<file path="src/rtl/gamma_stream_coder.sv">
// Multi-channel gamma coder: per-channel additive/LFSR generators with warm-up,
// XOR-encoding a valid/ready word stream through a one-deep output register.
module gamma_stream_coder #(
    parameter int unsigned      WIDTH    = 8,
    parameter int unsigned      CHANNELS = 4,
    parameter int unsigned      WARMUP   = 4,
    parameter logic [WIDTH-1:0] POLY     = 8'h1D,
    localparam int unsigned     CW       = (CHANNELS > 1) ? $clog2(CHANNELS) : 1
) (
    input  logic             clk,
    input  logic             rst,
    input  logic             key_load,
    input  logic [CW-1:0]    key_chan,
    input  logic [WIDTH-1:0] key_seed,
    input  logic [WIDTH-1:0] key_step,
    input  logic             key_mode,
    input  logic             start,
    input  logic             stop,
    output logic             busy,
    input  logic             in_valid,
    output logic             in_ready,
    input  logic [CW-1:0]    in_chan,
    input  logic [WIDTH-1:0] in_data,
    output logic             out_valid,
    input  logic             out_ready,
    output logic [CW-1:0]    out_chan,
    output logic [WIDTH-1:0] out_data,
    output logic [WIDTH:0]   out_gamma
);

    localparam int unsigned WCW = (WARMUP > 1) ? $clog2(WARMUP + 1) : 1;

    typedef enum logic [1:0] {StIdle, StWarm, StRun} state_e;

    state_e fsm_q, fsm_d;
    logic [WCW-1:0] warm_q;

    logic [WIDTH-1:0] state_q [CHANNELS];
    logic [WIDTH-1:0] state_d [CHANNELS];
    logic [WIDTH-1:0] step_q  [CHANNELS];
    logic [WIDTH-1:0] step_d  [CHANNELS];
    logic             mode_q  [CHANNELS];
    logic             mode_d  [CHANNELS];

    logic [WIDTH-1:0] step_next  [CHANNELS];
    logic [WIDTH:0]   step_gamma [CHANNELS];

    logic             out_valid_q;
    logic [CW-1:0]    out_chan_q;
    logic [WIDTH-1:0] out_data_q;
    logic [WIDTH:0]   out_gamma_q;

    logic             accept;
    logic             key_chan_ok;
    logic             in_chan_ok;
    logic [WIDTH:0]   sel_gamma;

    assign key_chan_ok = 32'(key_chan) < CHANNELS;
    assign in_chan_ok  = 32'(in_chan) < CHANNELS;

    // Combinational one-step lookahead for every channel; callers pick which to commit.
    for (genvar c = 0; c < CHANNELS; c++) begin : g_chan
        logic [WIDTH:0]   sum;
        logic [WIDTH-1:0] lfsr;
        assign sum  = {1'b0, state_q[c]} + {1'b0, step_q[c]};
        assign lfsr = state_q[c][WIDTH-1] ? ((state_q[c] << 1) ^ POLY) : (state_q[c] << 1);
        assign step_next[c]  = mode_q[c] ? lfsr : sum[WIDTH-1:0];
        assign step_gamma[c] = mode_q[c] ? {1'b0, lfsr} : sum;
    end

    // FSM state register
    always_ff @(posedge clk) begin
        if (rst) begin
            fsm_q <= StIdle;
        end else begin
            fsm_q <= fsm_d;
        end
    end

    // FSM next state
    always_comb begin
        fsm_d = fsm_q;
        case (fsm_q)
            StIdle: begin
                if (start) begin
                    fsm_d = (WARMUP > 0) ? StWarm : StRun;
                end
            end
            StWarm: begin
                if (warm_q == WCW'(WARMUP - 1)) begin
                    fsm_d = StRun;
                end
            end
            StRun: begin
                if (stop) begin
                    fsm_d = StIdle;
                end
            end
            default: fsm_d = StIdle;
        endcase
    end

    // FSM outputs
    always_comb begin
        busy     = (fsm_q != StIdle);
        in_ready = (fsm_q == StRun) && (!out_valid_q || out_ready);
    end

    assign accept = in_valid && in_ready;

    always_ff @(posedge clk) begin
        if (rst) begin
            warm_q <= '0;
        end else if (fsm_q == StWarm) begin
            warm_q <= warm_q + 1'b1;
        end else begin
            warm_q <= '0;
        end
    end

    always_comb begin
        state_d = state_q;
        step_d  = step_q;
        mode_d  = mode_q;
        if (fsm_q == StIdle && key_load && key_chan_ok) begin
            // An all-zero LFSR state would never leave zero.
            state_d[key_chan] = (key_mode && key_seed == '0) ? WIDTH'(1) : key_seed;
            step_d[key_chan]  = key_step;
            mode_d[key_chan]  = key_mode;
        end
        if (fsm_q == StWarm) begin
            state_d = step_next;
        end
        if (accept && in_chan_ok) begin
            state_d[in_chan] = step_next[in_chan];
        end
    end

    always_ff @(posedge clk) begin
        if (rst) begin
            for (int c = 0; c < CHANNELS; c++) begin
                state_q[c] <= '0;
                step_q[c]  <= '0;
                mode_q[c]  <= 1'b0;
            end
        end else begin
            state_q <= state_d;
            step_q  <= step_d;
            mode_q  <= mode_d;
        end
    end

    assign sel_gamma = in_chan_ok ? step_gamma[in_chan] : '0;

    always_ff @(posedge clk) begin
        if (rst) begin
            out_valid_q <= 1'b0;
            out_chan_q  <= '0;
            out_data_q  <= '0;
            out_gamma_q <= '0;
        end else if (accept) begin
            out_valid_q <= 1'b1;
            out_chan_q  <= in_chan;
            out_data_q  <= in_data ^ sel_gamma[WIDTH-1:0];
            out_gamma_q <= sel_gamma;
        end else if (out_ready) begin
            out_valid_q <= 1'b0;
        end
    end

    assign out_valid = out_valid_q;
    assign out_chan  = out_chan_q;
    assign out_data  = out_data_q;
    assign out_gamma = out_gamma_q;

endmodule

</file>
<file path="config.mk">
export PLATFORM = asap7
export DESIGN_NAME = gamma_stream_coder
export DESIGN_NICKNAME = d
export VERILOG_FILES = /design/src/rtl/gamma_stream_coder.sv
export SDC_FILE = /design/constraint.sdc
export NUM_CORES = 1
export LEC_CHECK = 0
export ABC_AREA = 1
export BUFFER_PORTS_ARGS = -buffer_cell BUFx2_ASAP7_75t_R
export CAP_MARGIN = 30
export CORE_ASPECT_RATIO = 0.8
export CORE_MARGIN = 1
export CORE_UTILIZATION = 56
export CORNER = BC
export DETAILED_ROUTE_END_ITERATION = 8
export GPL_TIMING_DRIVEN = 0
export HOLD_SLACK_MARGIN = 2.0
export PLACE_DENSITY_LB_ADDON = 0.05
export SLEW_MARGIN = 20
export SYNTH_ARGS = -nofsm -noshare
export SYNTH_HDL_FRONTEND = slang
export SYNTH_SLANG_ARGS = --single-unit
</file>
<file path="constraint.sdc">
# times in ps, capacitances in fF
create_clock -name clk -period 230 [get_ports clk]
set_clock_uncertainty 10 [all_clocks]
set_input_delay 11.5 -clock clk [delete_from_list [all_inputs] [get_ports clk]]
set_output_delay 11.5 -clock clk [all_outputs]
set_load 0.5 [all_outputs]
</file>
==> key figures, run 1 <==
Synthesis
  • Sequential fraction of the synthesis area: approximately a quarter
  • Yosys top cell by area: DFFHQNx1
  • #FFs+latches synth: 93
  • Syn Nets: between 900 and 1000
  • Yosys top cell area share: between 20% and 30%
  • Yosys warns: 1
  • Syn Std Cell Area: around 110 um2
  • Distinct cells, synth: 39
  • Cell count after synthesis: 940
  • Area contributors post-synth: DFFHQNx1 (25%), AOI21x1 (10%), OA21x2 (8.6%)
  • Average cell area after synthesis: 0.115 um2

Worst hold path
  • Hold Path Depth: 4
  • HP Class: input pin to register

Place
  • Dpl cells: 1087
  • Placement Setup Slack: -38.1 ps
  • Post-DP HPWL: approximately 2100 um
  • Placer Congestion: 0.629
  • Buffers added on ports: 57

Cells and area
  • Synthesis-to-layout area growth: 21.4%
  • Final cell count without fillers: about 1300
  • Share of layout cells above drive strength 1: 44.5%
  • Final layout net count: 1204
  • Fillers: ~1100
  • Ant diodes: 0

Routing
  • First-iteration detailed-routing DRC count: 105
  • Post-Route WL: ~3000 um
  • DR WL/cell: between 2 and 2.5 um
  • First drt pass iteration count: 4
  • Vias per cell: between 7 and 8
  • ANT nets after route: 0
  • Via Count: between 9000 and 10000
  • DRC: 0

STA
  • Final WS setup: -22.7 ps
  • Final setup violation count: 38
  • Slew HR: ~81%
  • Final Slew Violations: 0
  • Unrepaired setup endpoints after global routing: yes
  • Setup TNS Final: -601 ps
  • Final critical-path required period: approximately 250 ps
  • Slew @ Worst Pin: slightly above 60 ps
  • Fin crit share: 110%
  • Hold Vio Cnt, Final: 0
  • Highest Clock Rate: between 3 and 4 GHz
  • Hold_ws: roughly 1.8 ps

Critical path
  • Worst R2R Path Depth: 14
  • Register-to-register setup slack: -23 ps
  • CP endpoint kind: register
  • Worst path cell trace: NOR2x2 > FAx1 > INVx1 > NAND3x1 > INVx1 > OAI21x1 > NOR2x1 > OAI21x1 > AOI21x1 > NOR2x2 > NAND2x2 > INVx4 > NAND2x2 > AOI21x1
  • Cell family with most CP delay: simple AND/OR/NAND/NOR gates
  • Critical path launch point type: register
  • Critical Path Stages: 14
  • Slowest cell delay on critical path: approximately 51 ps
  • WS Path Type: register to register
  • WP buf/inv: 3
  • Critical-path top delay cell: DFFHQNx1
  • WP data required: approximately 260 ps
  • Worst Path Arrival: about 290 ps
  • Critical path fanouts, max: 6

CTS
  • Number of buffers created by CTS: 9
  • CTS tree: built
  • H-tree depth: 3
  • Clock Path Buffers: 2
  • Clk root buf: BUFx4
  • Clk sinks: 93
  • Clock slew at reported path FFs: ~24 ps
  • Clock latency on the worst-skew pair: 53 ps

Global route
  • M2 Usage GRT: between 30% and 40%
  • GR Overflow Total: 0
  • GRT Util Overall: approximately 14%
  • Grt peak-use layer: M2
  • M4 Usage GRT: about 5%
  • Largest net degree at the start of global routing: 18
  • First-pass GRT wire length: around 4300 um
  • M3 Track Usage GR: 26.7%
  • Vias in the first global route: about 8000

Floorplanning
  • Core Area: 188 um2
  • Total Die Area: ~250 um2
  • Initial Util: 57.6%
  • Chip Width: about 18 um
  • Row count: 45
  • Die Y: between 10 and 15 um
  • Io pins: just under 60

Power and ir drop
  • Max VDD drop: ~0.0055 V
  • Overall Power: 0.00171 W
  • Power density over cell area: between 10000 and 15000 nW/um2
  • Static Leakage: between 90 and 100 nW

Run
  • Max-cap violations: 0

Run status
  • Failing checks: setup timing
  • Status: complete, but fails checks
==> worst paths after layout <==
path | end | from
hold reg to reg | step_q[13] | step_q[13]
setup reg to reg | out_data[6] | state_q[8]
setup / recovery | out_data[6] | state_q[8]
hold / removal | state_q[10] | key_chan[1]
==> layout by cell type, fill, tap and decap left out, drive strengths merged, types with 2 or more instances in the layout <==
cell / synthesis / layout
OAI21: 57 / 57
OR4: 4 / 4
AO22: 3 / 3
AOI21: 95 / 95
AND4: 3 / 3
XOR2: 40 / 40
AOI22: 2 / 2
OA211: 14 / 14
OAI22: 3 / 3
NAND3: 4 / 4
FA: 4 / 4
DFFHQN: 93 / 93
OR2: 3 / 3
AO21: 75 / 75
AND2: 21 / 21
AOI211: 5 / 5
AND3: 18 / 18
NOR2: 89 / 89
AO32: 14 / 14
OA21: 91 / 91
INV: 143 / 148
NAND2: 105 / 105
BUF: 41 / 264
AOI221: 4 / 4
AO221: 3 / 3
XNOR2: 5 / 5
==> final cells by class <==
class | count | area, um2 | area share, %
multi-input combinational | 663 | 72.3 | 54.9
sequential | 93 | 27.5 | 20.9
timing repair buffer | 213 | 16.9 | 12.8
inverter | 143 | 6.74 | 5.12
buffer | 41 | 3.57 | 2.71
tap | 90 | 2.62 | 1.99
clock buffer | 10 | 1.15 | 0.875
clock inverter | 6 | 0.875 | 0.665
==> tightest hold or removal path: cells and delay by family <==
family,cells,cell delay [ps]
buffers and inverters,1,12
AND/OR/NAND/NOR,2,44
AO/OA/AOI/OAI,1,7
==> synth_stat cells <==
master and number:
AND2x2 20, XOR2x2 38, AND4x1 3, AO21x1 75, AOI221x1 4, AO22x1 3, BUFx6f 4, NAND2x2 9
NOR2x1 83, INVx1 130, NAND2x1 96, AND3x1 16, AO221x1 3, OR2x2 3, XOR2x1 2, INVx6 1
NOR2x2 6, OAI21x1 57, FAx1 4, INVx3 4, AOI21x1 95, INVx4 1, AOI22x1 2, AOI211x1 5
INVx2 7, DFFHQNx1 93, OA22x2 1, OAI22x1 3, AO32x1 14, BUFx4f 3, BUFx3 3, AND3x2 2
NAND3x1 4, AND2x4 1, BUFx2 31, OA21x2 91, OR4x1 4, OA211x2 14, XNOR2x2 5
==> state kept, by name (all words and copies together), names as in the netlist <==
register and flops:
fsm_q 2, state_q 32, step_q 32, mode_q 4
out_data 8, out_chan 2, out_valid 1, out_gamma 9
warm_q 3
==> cells by family after synthesis <==
kind of cell             count (synthesis)  synth area share, %
flip-flops                              93                 25.0
XOR/XNOR                                45                 6.68
adder cells (fa/ha/maj)                  4                0.753
AO/OA/AOI/OAI                          367                 37.1
AND/OR/NAND/NOR                        247                 21.2
buffers and inverters                  184                 9.26
==> power by group <==
group,switching (W),internal (W)
clock,0.000257,0.000148
sequential,0.0000415,0.000654
combinational,0.000329,0.000276
==> metal layers <==
metal  wire length [um]  vias up
M1                    -     3551
M2                 1140     5078
M3                 1380      660
M4                  390       39
M5                   33        0
M6                    0        0
M7                    0        -
==> timing repair <==
action / CTS / global route
setup buffers: 36 / 30
resized for setup: 26 / 33
pin swaps: 38 / 39
hold buffers: 89 / 1
setup endpoints to repair: 44 / 50
endpoints found under the hold margin: 81 / 1
==> stage by stage <==
| stage | instance area, um2 | util [%] |
|---|---|---|
| floorplan | 109 | - |
| global placement | 115 | 61.2 |
| detailed placement | 115 | 61.2 |
| CTS | 128 | 67.8 |
| global route | 132 | 69.9 |
| finish | 132 | 69.9 |
Power figures use the tool's default switching activity.
==> run 2, diff against run 1 <==
--- a/config.mk
+++ b/config.mk
@@ -8,3 +8,2 @@
 export ABC_AREA = 1
-export BUFFER_PORTS_ARGS = -buffer_cell BUFx2_ASAP7_75t_R
 export CAP_MARGIN = 30
@@ -12,5 +11,6 @@
 export CORE_MARGIN = 1
-export CORE_UTILIZATION = 56
+export CORE_UTILIZATION = 58
 export CORNER = BC
 export DETAILED_ROUTE_END_ITERATION = 8
+export DONT_BUFFER_PORTS = 1
 export GPL_TIMING_DRIVEN = 0
==> constraint.sdc (replaced) <==
# times in ps, capacitances in fF
create_clock -name clk -period 230 [get_ports clk]
set_clock_uncertainty 10 [all_clocks]
set_input_delay 46 -clock clk [delete_from_list [all_inputs] [get_ports clk]]
set_output_delay 46 -clock clk [all_outputs]
set_load 0.5 [all_outputs]
==> run 2 against run 1 <==
The run still ends with setup timing unresolved; sequential cell count unchanged; clock power grew 25%; total power is 3.4% higher; register-to-register slack got worse by 5 ps.
==> key figures, run 2 (synthesis gave the netlist of run 1 again) <==
Cells and area
  • Fillers: 962 (-11%)
  • Final layout net count: 1087 (-9.7%)
  • Post-layout util: 68.0% (-1.9 points)
  • Final instance area: 123 um2 (-6.5%)
  • Ant diodes: 0 (unchanged)
  • Most common cell after layout, fill and taps aside: INVx1
  • Synthesis-to-layout area growth: 13.5%
  • Most frequent cells in the layout: INVx1 (122), AOI21x1 (95), NAND2x1 (93)
  • Final cell count without fillers: 1140 (-9.5%)
  • Share of layout cells above drive strength 1: 37.7% (-6.7 points)

Routing
  • Via Count: 8735 (-6.4%)
  • M4 WL: 409 um (+4.9%)
  • Post-Route WL: 2870 um (-2.4%)
  • M3 Wirelength: 1340 um (-2.7%)
  • Vias per cell: 7.66 (+3.4%)
  • First-iteration detailed-routing DRC count: 168 (+60%)
  • DR WL/cell: 2.52 um (+7.7%)
  • DRC: 0 (unchanged)
  • DRT M2 WL: 1060 um (-7.0%)
  • ANT nets after route: 0 (unchanged)
  • First drt pass iteration count: 4 (unchanged)

Floorplanning
  • Chip Width: 17.3 um (-1.5%)
  • Die Y: 14.2 um (-1.5%)
  • Row count: 44 (-2.2%)
  • Io pins: 58 (unchanged)
  • Total Die Area: 246 um2 (-3.0%)
  • Initial Util: 59.9% (+2.4 points)
  • Core Area: 181 um2 (-3.9%)

CTS
  • Clock slew at reported path FFs: 22 ps (-2 ps)
  • Number of buffers created by CTS: 9 (unchanged)
  • Clk root buf: BUFx4
  • H-tree depth: 3 (unchanged)
  • Clock Path Buffers: 2 (unchanged)
  • Clock latency on the worst-skew pair: 51 ps (-2 ps)
  • Clk sinks: 93 (unchanged)
  • CTS tree: built

Power and ir drop
  • Int Power: 0.00118 W (+9.4%)
  • Max VDD drop: 0.00691 V (+26%)
  • Power share of the clock group: 28.7% (+5.0 points)
  • Static Leakage: 87.0 nW (-6.6%)
  • Logic pwr share: 31.9% (-3.6 points)
  • Seq pwr share: 39.4% (-1.4 points)
  • Sw power: 0.000585 W (-6.8%)
  • Switching share of total power: 33.1% (-3.6 points)
  • Power density over cell area: 14300 nW/um2 (+11%)

STA
  • Final setup violation count: 37 (-2.6%)
  • Final WS setup: -27.4 ps (-4.71 ps)
  • Unrepaired setup endpoints after global routing: yes
  • Final critical-path required period: 257 ps (+4.71 ps)
  • Final Slew Violations: 0 (unchanged)
  • Slew HR: 81.3% (+0.27 points)
  • Hold Vio Cnt, Final: 0 (unchanged)
  • Highest Clock Rate: 3.88 GHz (-1.8%)
  • Slew @ Worst Pin: 60.0 ps (-0.857 ps)
  • Fin crit share: 112% (+2.0 points)
  • Setup TNS Final: -699 ps (-98.0 ps)

Place
  • Dpl cells: 1028 (-5.4%)
  • Post-DP HPWL: 2150 um (+1.1%)
  • Buffers added on ports: 0 (-100%)
  • Area after DPL: 111 um2 (-3.7%)
  • Placer Congestion: 0.636 (+1.1%)

Global route
  • GR Overflow Total: 0 (unchanged)
  • First-pass GRT wire length: 4240 um (-2.3%)
  • Largest net degree at the start of global routing: 16 (-2)
  • Vias in the first global route: 7717 (-3.3%)
  • GRT Util Overall: 14.1% (+0.23 points)

Critical path
  • WS Path Type: register to register
  • CP endpoint kind: register
  • Critical path fanouts, max: 6 (unchanged)
  • Critical-path top delay cell: DFFHQNx1
  • Worst Path Arrival: 290 ps (+3 ps)
  • Worst path cell trace: NOR2x2 > FAx1 > INVx1 > NAND3x1 > INVx1 > OAI21x1 > NOR2x1 > OAI21x1 > AOI21x1 > NOR2x1 > NAND2x2 > INVx4 > NAND2x2 > AOI21x1
  • Slowest cell delay on critical path: 51 ps (about the same)
  • WP data required: 263 ps (about the same)
  • Critical path launch point type: register

Run status
  • Status: complete, but fails checks
  • Failing checks: setup timing

Run
  • Max-cap violations: 0 (unchanged)

Worst hold path
  • HP Class: input pin to register
run 2: changes by cell type in the layout (fill, tap and decap cells not counted), sizes merged:
cell and delta:
CKINVDC -1, BUF -113, INV -3
run 2: stage by stage:
stage	hold slack [ps]	total power [W]	worst slack, ps
final	4.88	0.00176	-27.4
after global routing	2.69	0.00180	-34.7
after CTS	-18.4	0.00173	-28.6
after detailed placement	31.3	0.00121	-39.0
after global placement	30.5	0.00120	-35.0
after floorplan	29.7	0.00114	-14.1
run 2: cell type report:
type	instances	area (um2)	area share [%]
clock inverter	2	0.175	0.142
clock buffer	14	2.33	1.90
timing repair buffer	96	8.14	6.61
sequential	93	27.4	22.2
multi-input combinational	663	72.2	58.7
tap	88	2.57	2.08
inverter	143	6.75	5.48
buffer	41	3.51	2.85
run 2: timing repair:
item	in CTS	in global routing
setup buffers	41	26
endpoints found under the setup margin	43	48
pin swaps	59	39
hold buffers	22	7
endpoints found under the hold margin	36	6
gates resized for setup	23	26
gates cloned	0	1
run 2: layer usage:
metal	GRT usage [%]	vias to the layer above
M3	27.2	630
M1	-	3315
M4	5.16	54
M7	0	-
M2	34.0	4734
M5	2.18	2
M6	0	0
run 2: power by group through the flow:
stage | combinational (W) | sequential [W] | clock [W]
finish | 0.000562 | 0.000696 | 0.000506
floorplan | 0.000428 | 0.000716 | 0
detailed placement | 0.000484 | 0.000722 | 0
global route | 0.000579 | 0.000698 | 0.000522
CTS | 0.000532 | 0.000696 | 0.000503
global placement | 0.000479 | 0.000721 | 0
run 2: final timing paths:
| path | start | endpoint | slack, ps | cells past startpoint |
|---|---|---|---|---|
| worst max-delay path | state_q[24] | out_data[6] | -27 | 14 |
| worst min-delay path | key_seed[2] | state_q[2] | 5 | 3 |
| worst max register to register | state_q[24] | out_data[6] | -27 | 14 |
| worst min register to register | step_q[21] | step_q[21] | 34 | 1 |
run 2: critical path: cells and delay by family (launching register included):
kind / cells / cell delay (ps)
AND/OR/NAND/NOR: 6 / 80
flip-flops: 1 / 51
AO/OA/AOI/OAI: 4 / 48
buffers and inverters: 3 / 38
adder cells (fa/ha/maj): 1 / 16
==> run 3, diff against run 2 <==
- REMOVE_ABC_BUFFERS: default -> 1
==> run 3 against run 2 <==
The flow still finishes with violations (setup timing); clock power decreased by 14%; fmax decreased by 0.50%; first-iteration DRC count decreased by 21%; critical path type unchanged; register-to-register slack about the same; sequential share of layout area decreased by 0.10 points; sequential power increased by 0.6%; design area increased by 1.5%; cell count increased by 0.18%; sequential cell count unchanged; core utilization increased by 1.0 points.
==> key figures, run 3 (synthesis gave the netlist of run 1 again) <==
Run status
  • Status: complete, but fails checks
  • Failing checks: setup timing

Floorplanning
  • Core Area: 181 um2 (unchanged)
  • Total Die Area: 246 um2 (unchanged)
  • Row count: 44 (unchanged)
  • Io pins: 58 (unchanged)
  • Chip Width: 17.3 um (unchanged)
  • Initial Util: 59.9% (unchanged)
  • Die Y: 14.2 um (unchanged)

STA
  • Final setup violation count: 38 (+2.7%)
  • Highest Clock Rate: 3.86 GHz (-0.50%)
  • Slew @ Worst Pin: 105 ps (+44.8 ps)
  • Final critical-path required period: 259 ps (+1.29 ps)
  • Final WS setup: -28.7 ps (-1.29 ps)
  • Fin crit share: 112% (+0.56 points)
  • Hold Vio Cnt, Final: 0 (unchanged)
  • Slew HR: 67.3% (-14 points)
  • Final Slew Violations: 0 (unchanged)
  • Unrepaired setup endpoints after global routing: yes
  • Setup TNS Final: -719 ps (-19.7 ps)

Critical path
  • Worst r2r src: state_q[8]
  • WS Path Type: register to register
  • CP endpoint kind: register
  • WP data required: 264 ps (+2 ps)
  • Critical path fanouts, max: 7 (+1)
  • Worst R2R Path Depth: 13 (-1)
  • Critical path launch point type: register
  • Reg2reg end: out_data[4]
  • Register-to-register setup slack: -29 ps (about the same)
  • Worst Path Arrival: 293 ps (+3 ps)

CTS
  • Clock latency on the worst-skew pair: 56 ps (+5 ps)
  • Clk sinks: 93 (unchanged)
  • H-tree depth: 3 (unchanged)
  • Number of buffers created by CTS: 9 (unchanged)
  • Clk root buf: BUFx4
  • Clock slew at reported path FFs: 28 ps (+6 ps)
  • CTS tree: built
  • Clock Path Buffers: 2 (unchanged)

Global route
  • GRT Util Overall: 13.3% (-0.79 points)
  • GR Overflow Total: 0 (unchanged)
  • First-pass GRT wire length: 4060 um (-4.2%)
  • Largest net degree at the start of global routing: 42 (+26)
  • Vias in the first global route: 7771 (+0.70%)

Routing
  • DR WL/cell: 2.43 um (-3.6%)
  • First drt pass iteration count: 6 (+2)
  • Post-Route WL: 2770 um (-3.4%)
  • DRC: 0 (unchanged)
  • ANT nets after route: 0 (unchanged)
  • Via Count: 8836 (+1.2%)
  • Vias per cell: 7.74 (+0.98%)
  • First-iteration detailed-routing DRC count: 132 (-21%)

Cells and area
  • Fillers: 951 (-1.1%)
  • Share of layout cells above drive strength 1: 41.1% (+3.3 points)
  • Most common cell after layout, fill and taps aside: INVx1
  • Sequential cell area: 27.7 um2 (+1.0%)
  • Synthesis-to-layout area growth: 15.2%
  • Ant diodes: 0 (unchanged)
  • Multi-input logic area: 73.1 um2 (+1.2%)
  • Most frequent cells in the layout: INVx1 (117), AOI21x1 (95), OA21x2 (91), NAND2x1 (91), BUFx3 (82)
  • Final instance area: 125 um2 (+1.5%)
  • Final cell count without fillers: 1142 (+0.18%)
  • Final layout net count: 1089 (+0.18%)

Power and ir drop
  • Static Leakage: 89.1 nW (+2.4%)
  • Max VDD drop: 0.00472 V (-32%)
  • Overall Power: 0.00171 W (-3.2%)
  • Power density over cell area: 13700 nW/um2 (-4.6%)

Place
  • Dpl cells: 989 (-3.8%)
  • Placer Congestion: 0.584 (-8.3%)
  • Area after DPL: 108 um2 (-2.9%)
  • Post-DP HPWL: 1930 um (-10%)
  • Placement Setup Slack: -97.9 ps (-58.9 ps)
  • Buffers added on ports: 0 (unchanged)

Worst hold path
  • Worst Hold Launch: key_step[1]
  • HP Class: input pin to register
  • Hold Path Depth: 2 (-1)
  • WHS Endpoint: step_q[9]

Run
  • Max-cap violations: 0 (unchanged)
==> run 3: worst max-delay path, cell delays in order (launching register included) <==
cell,delay [ps]
DFFHQNx1,49
NOR2x2,15
FAx1,18
INVx1,13
NAND3x1,23
NAND2x1,13
AND2x2,19
OAI21x1,12
AOI21x1,10
AOI21x1,16
NAND2x2,20
INVx3,8
NAND2x1,8
AOI21x1,8
==> run 3: area by class of cell <==
| type | count | area share [%] |
|---|---|---|
| inverter | 143 | 5.64 |
| multi-input combinational | 663 | 58.5 |
| clock buffer | 11 | 1.18 |
| timing repair buffer | 139 | 9.66 |
| clock inverter | 5 | 0.782 |
| sequential | 93 | 22.1 |
| tap | 88 | 2.05 |
==> run 3: layer usage <==
metal  GRT usage (%)  up-vias  wire length (um)
M6                 0        0                 0
M7                 0        -                 0
M2              31.0     4797               996
M1                 -     3319                 -
M3              27.6      644              1360
M4              2.79       74               335
M5              2.92        2                76
==> run 3: stage by stage <==
step | util, % | hold slack (ps)
2_1_floorplan | - | 29.7
3_3_place_gp | 59.4 | 30.8
3_5_place_dp | 59.7 | 32.1
4_1_cts | 66.9 | -16.8
5_1_grt | 69.0 | 2.27
6_report | 69.0 | 2.04
==> run 3: worst max-delay path by stage <==
stage,from,endpoint,cells past startpoint
after floorplan,fsm_q[1],state_q[7],6
after global placement,fsm_q[1],state_q[16],7
after detailed placement,fsm_q[1],state_q[2],6
after CTS,step_q[8],out_data[6],14
after global routing,state_q[24],out_data[4],12
final,state_q[8],out_data[4],13
==> run 3: timing repair <==
action / CTS / global route
hold buffers: 34 / 14
setup endpoints to repair: 89 / 44
resized for setup: 80 / 26
setup buffers: 69 / 20
hold endpoints to repair: 71 / 24
pin swaps: 60 / 39
==> run 3: where the power goes <==
part / leakage (nW) / switching (W) / internal, W / total, W
clock: 1.69 / 0.000252 / 0.000183 / 0.000435
combinational: 70.6 / 0.000314 / 0.000258 / 0.000572
sequential: 16.8 / 0.0000442 / 0.000655 / 0.000700
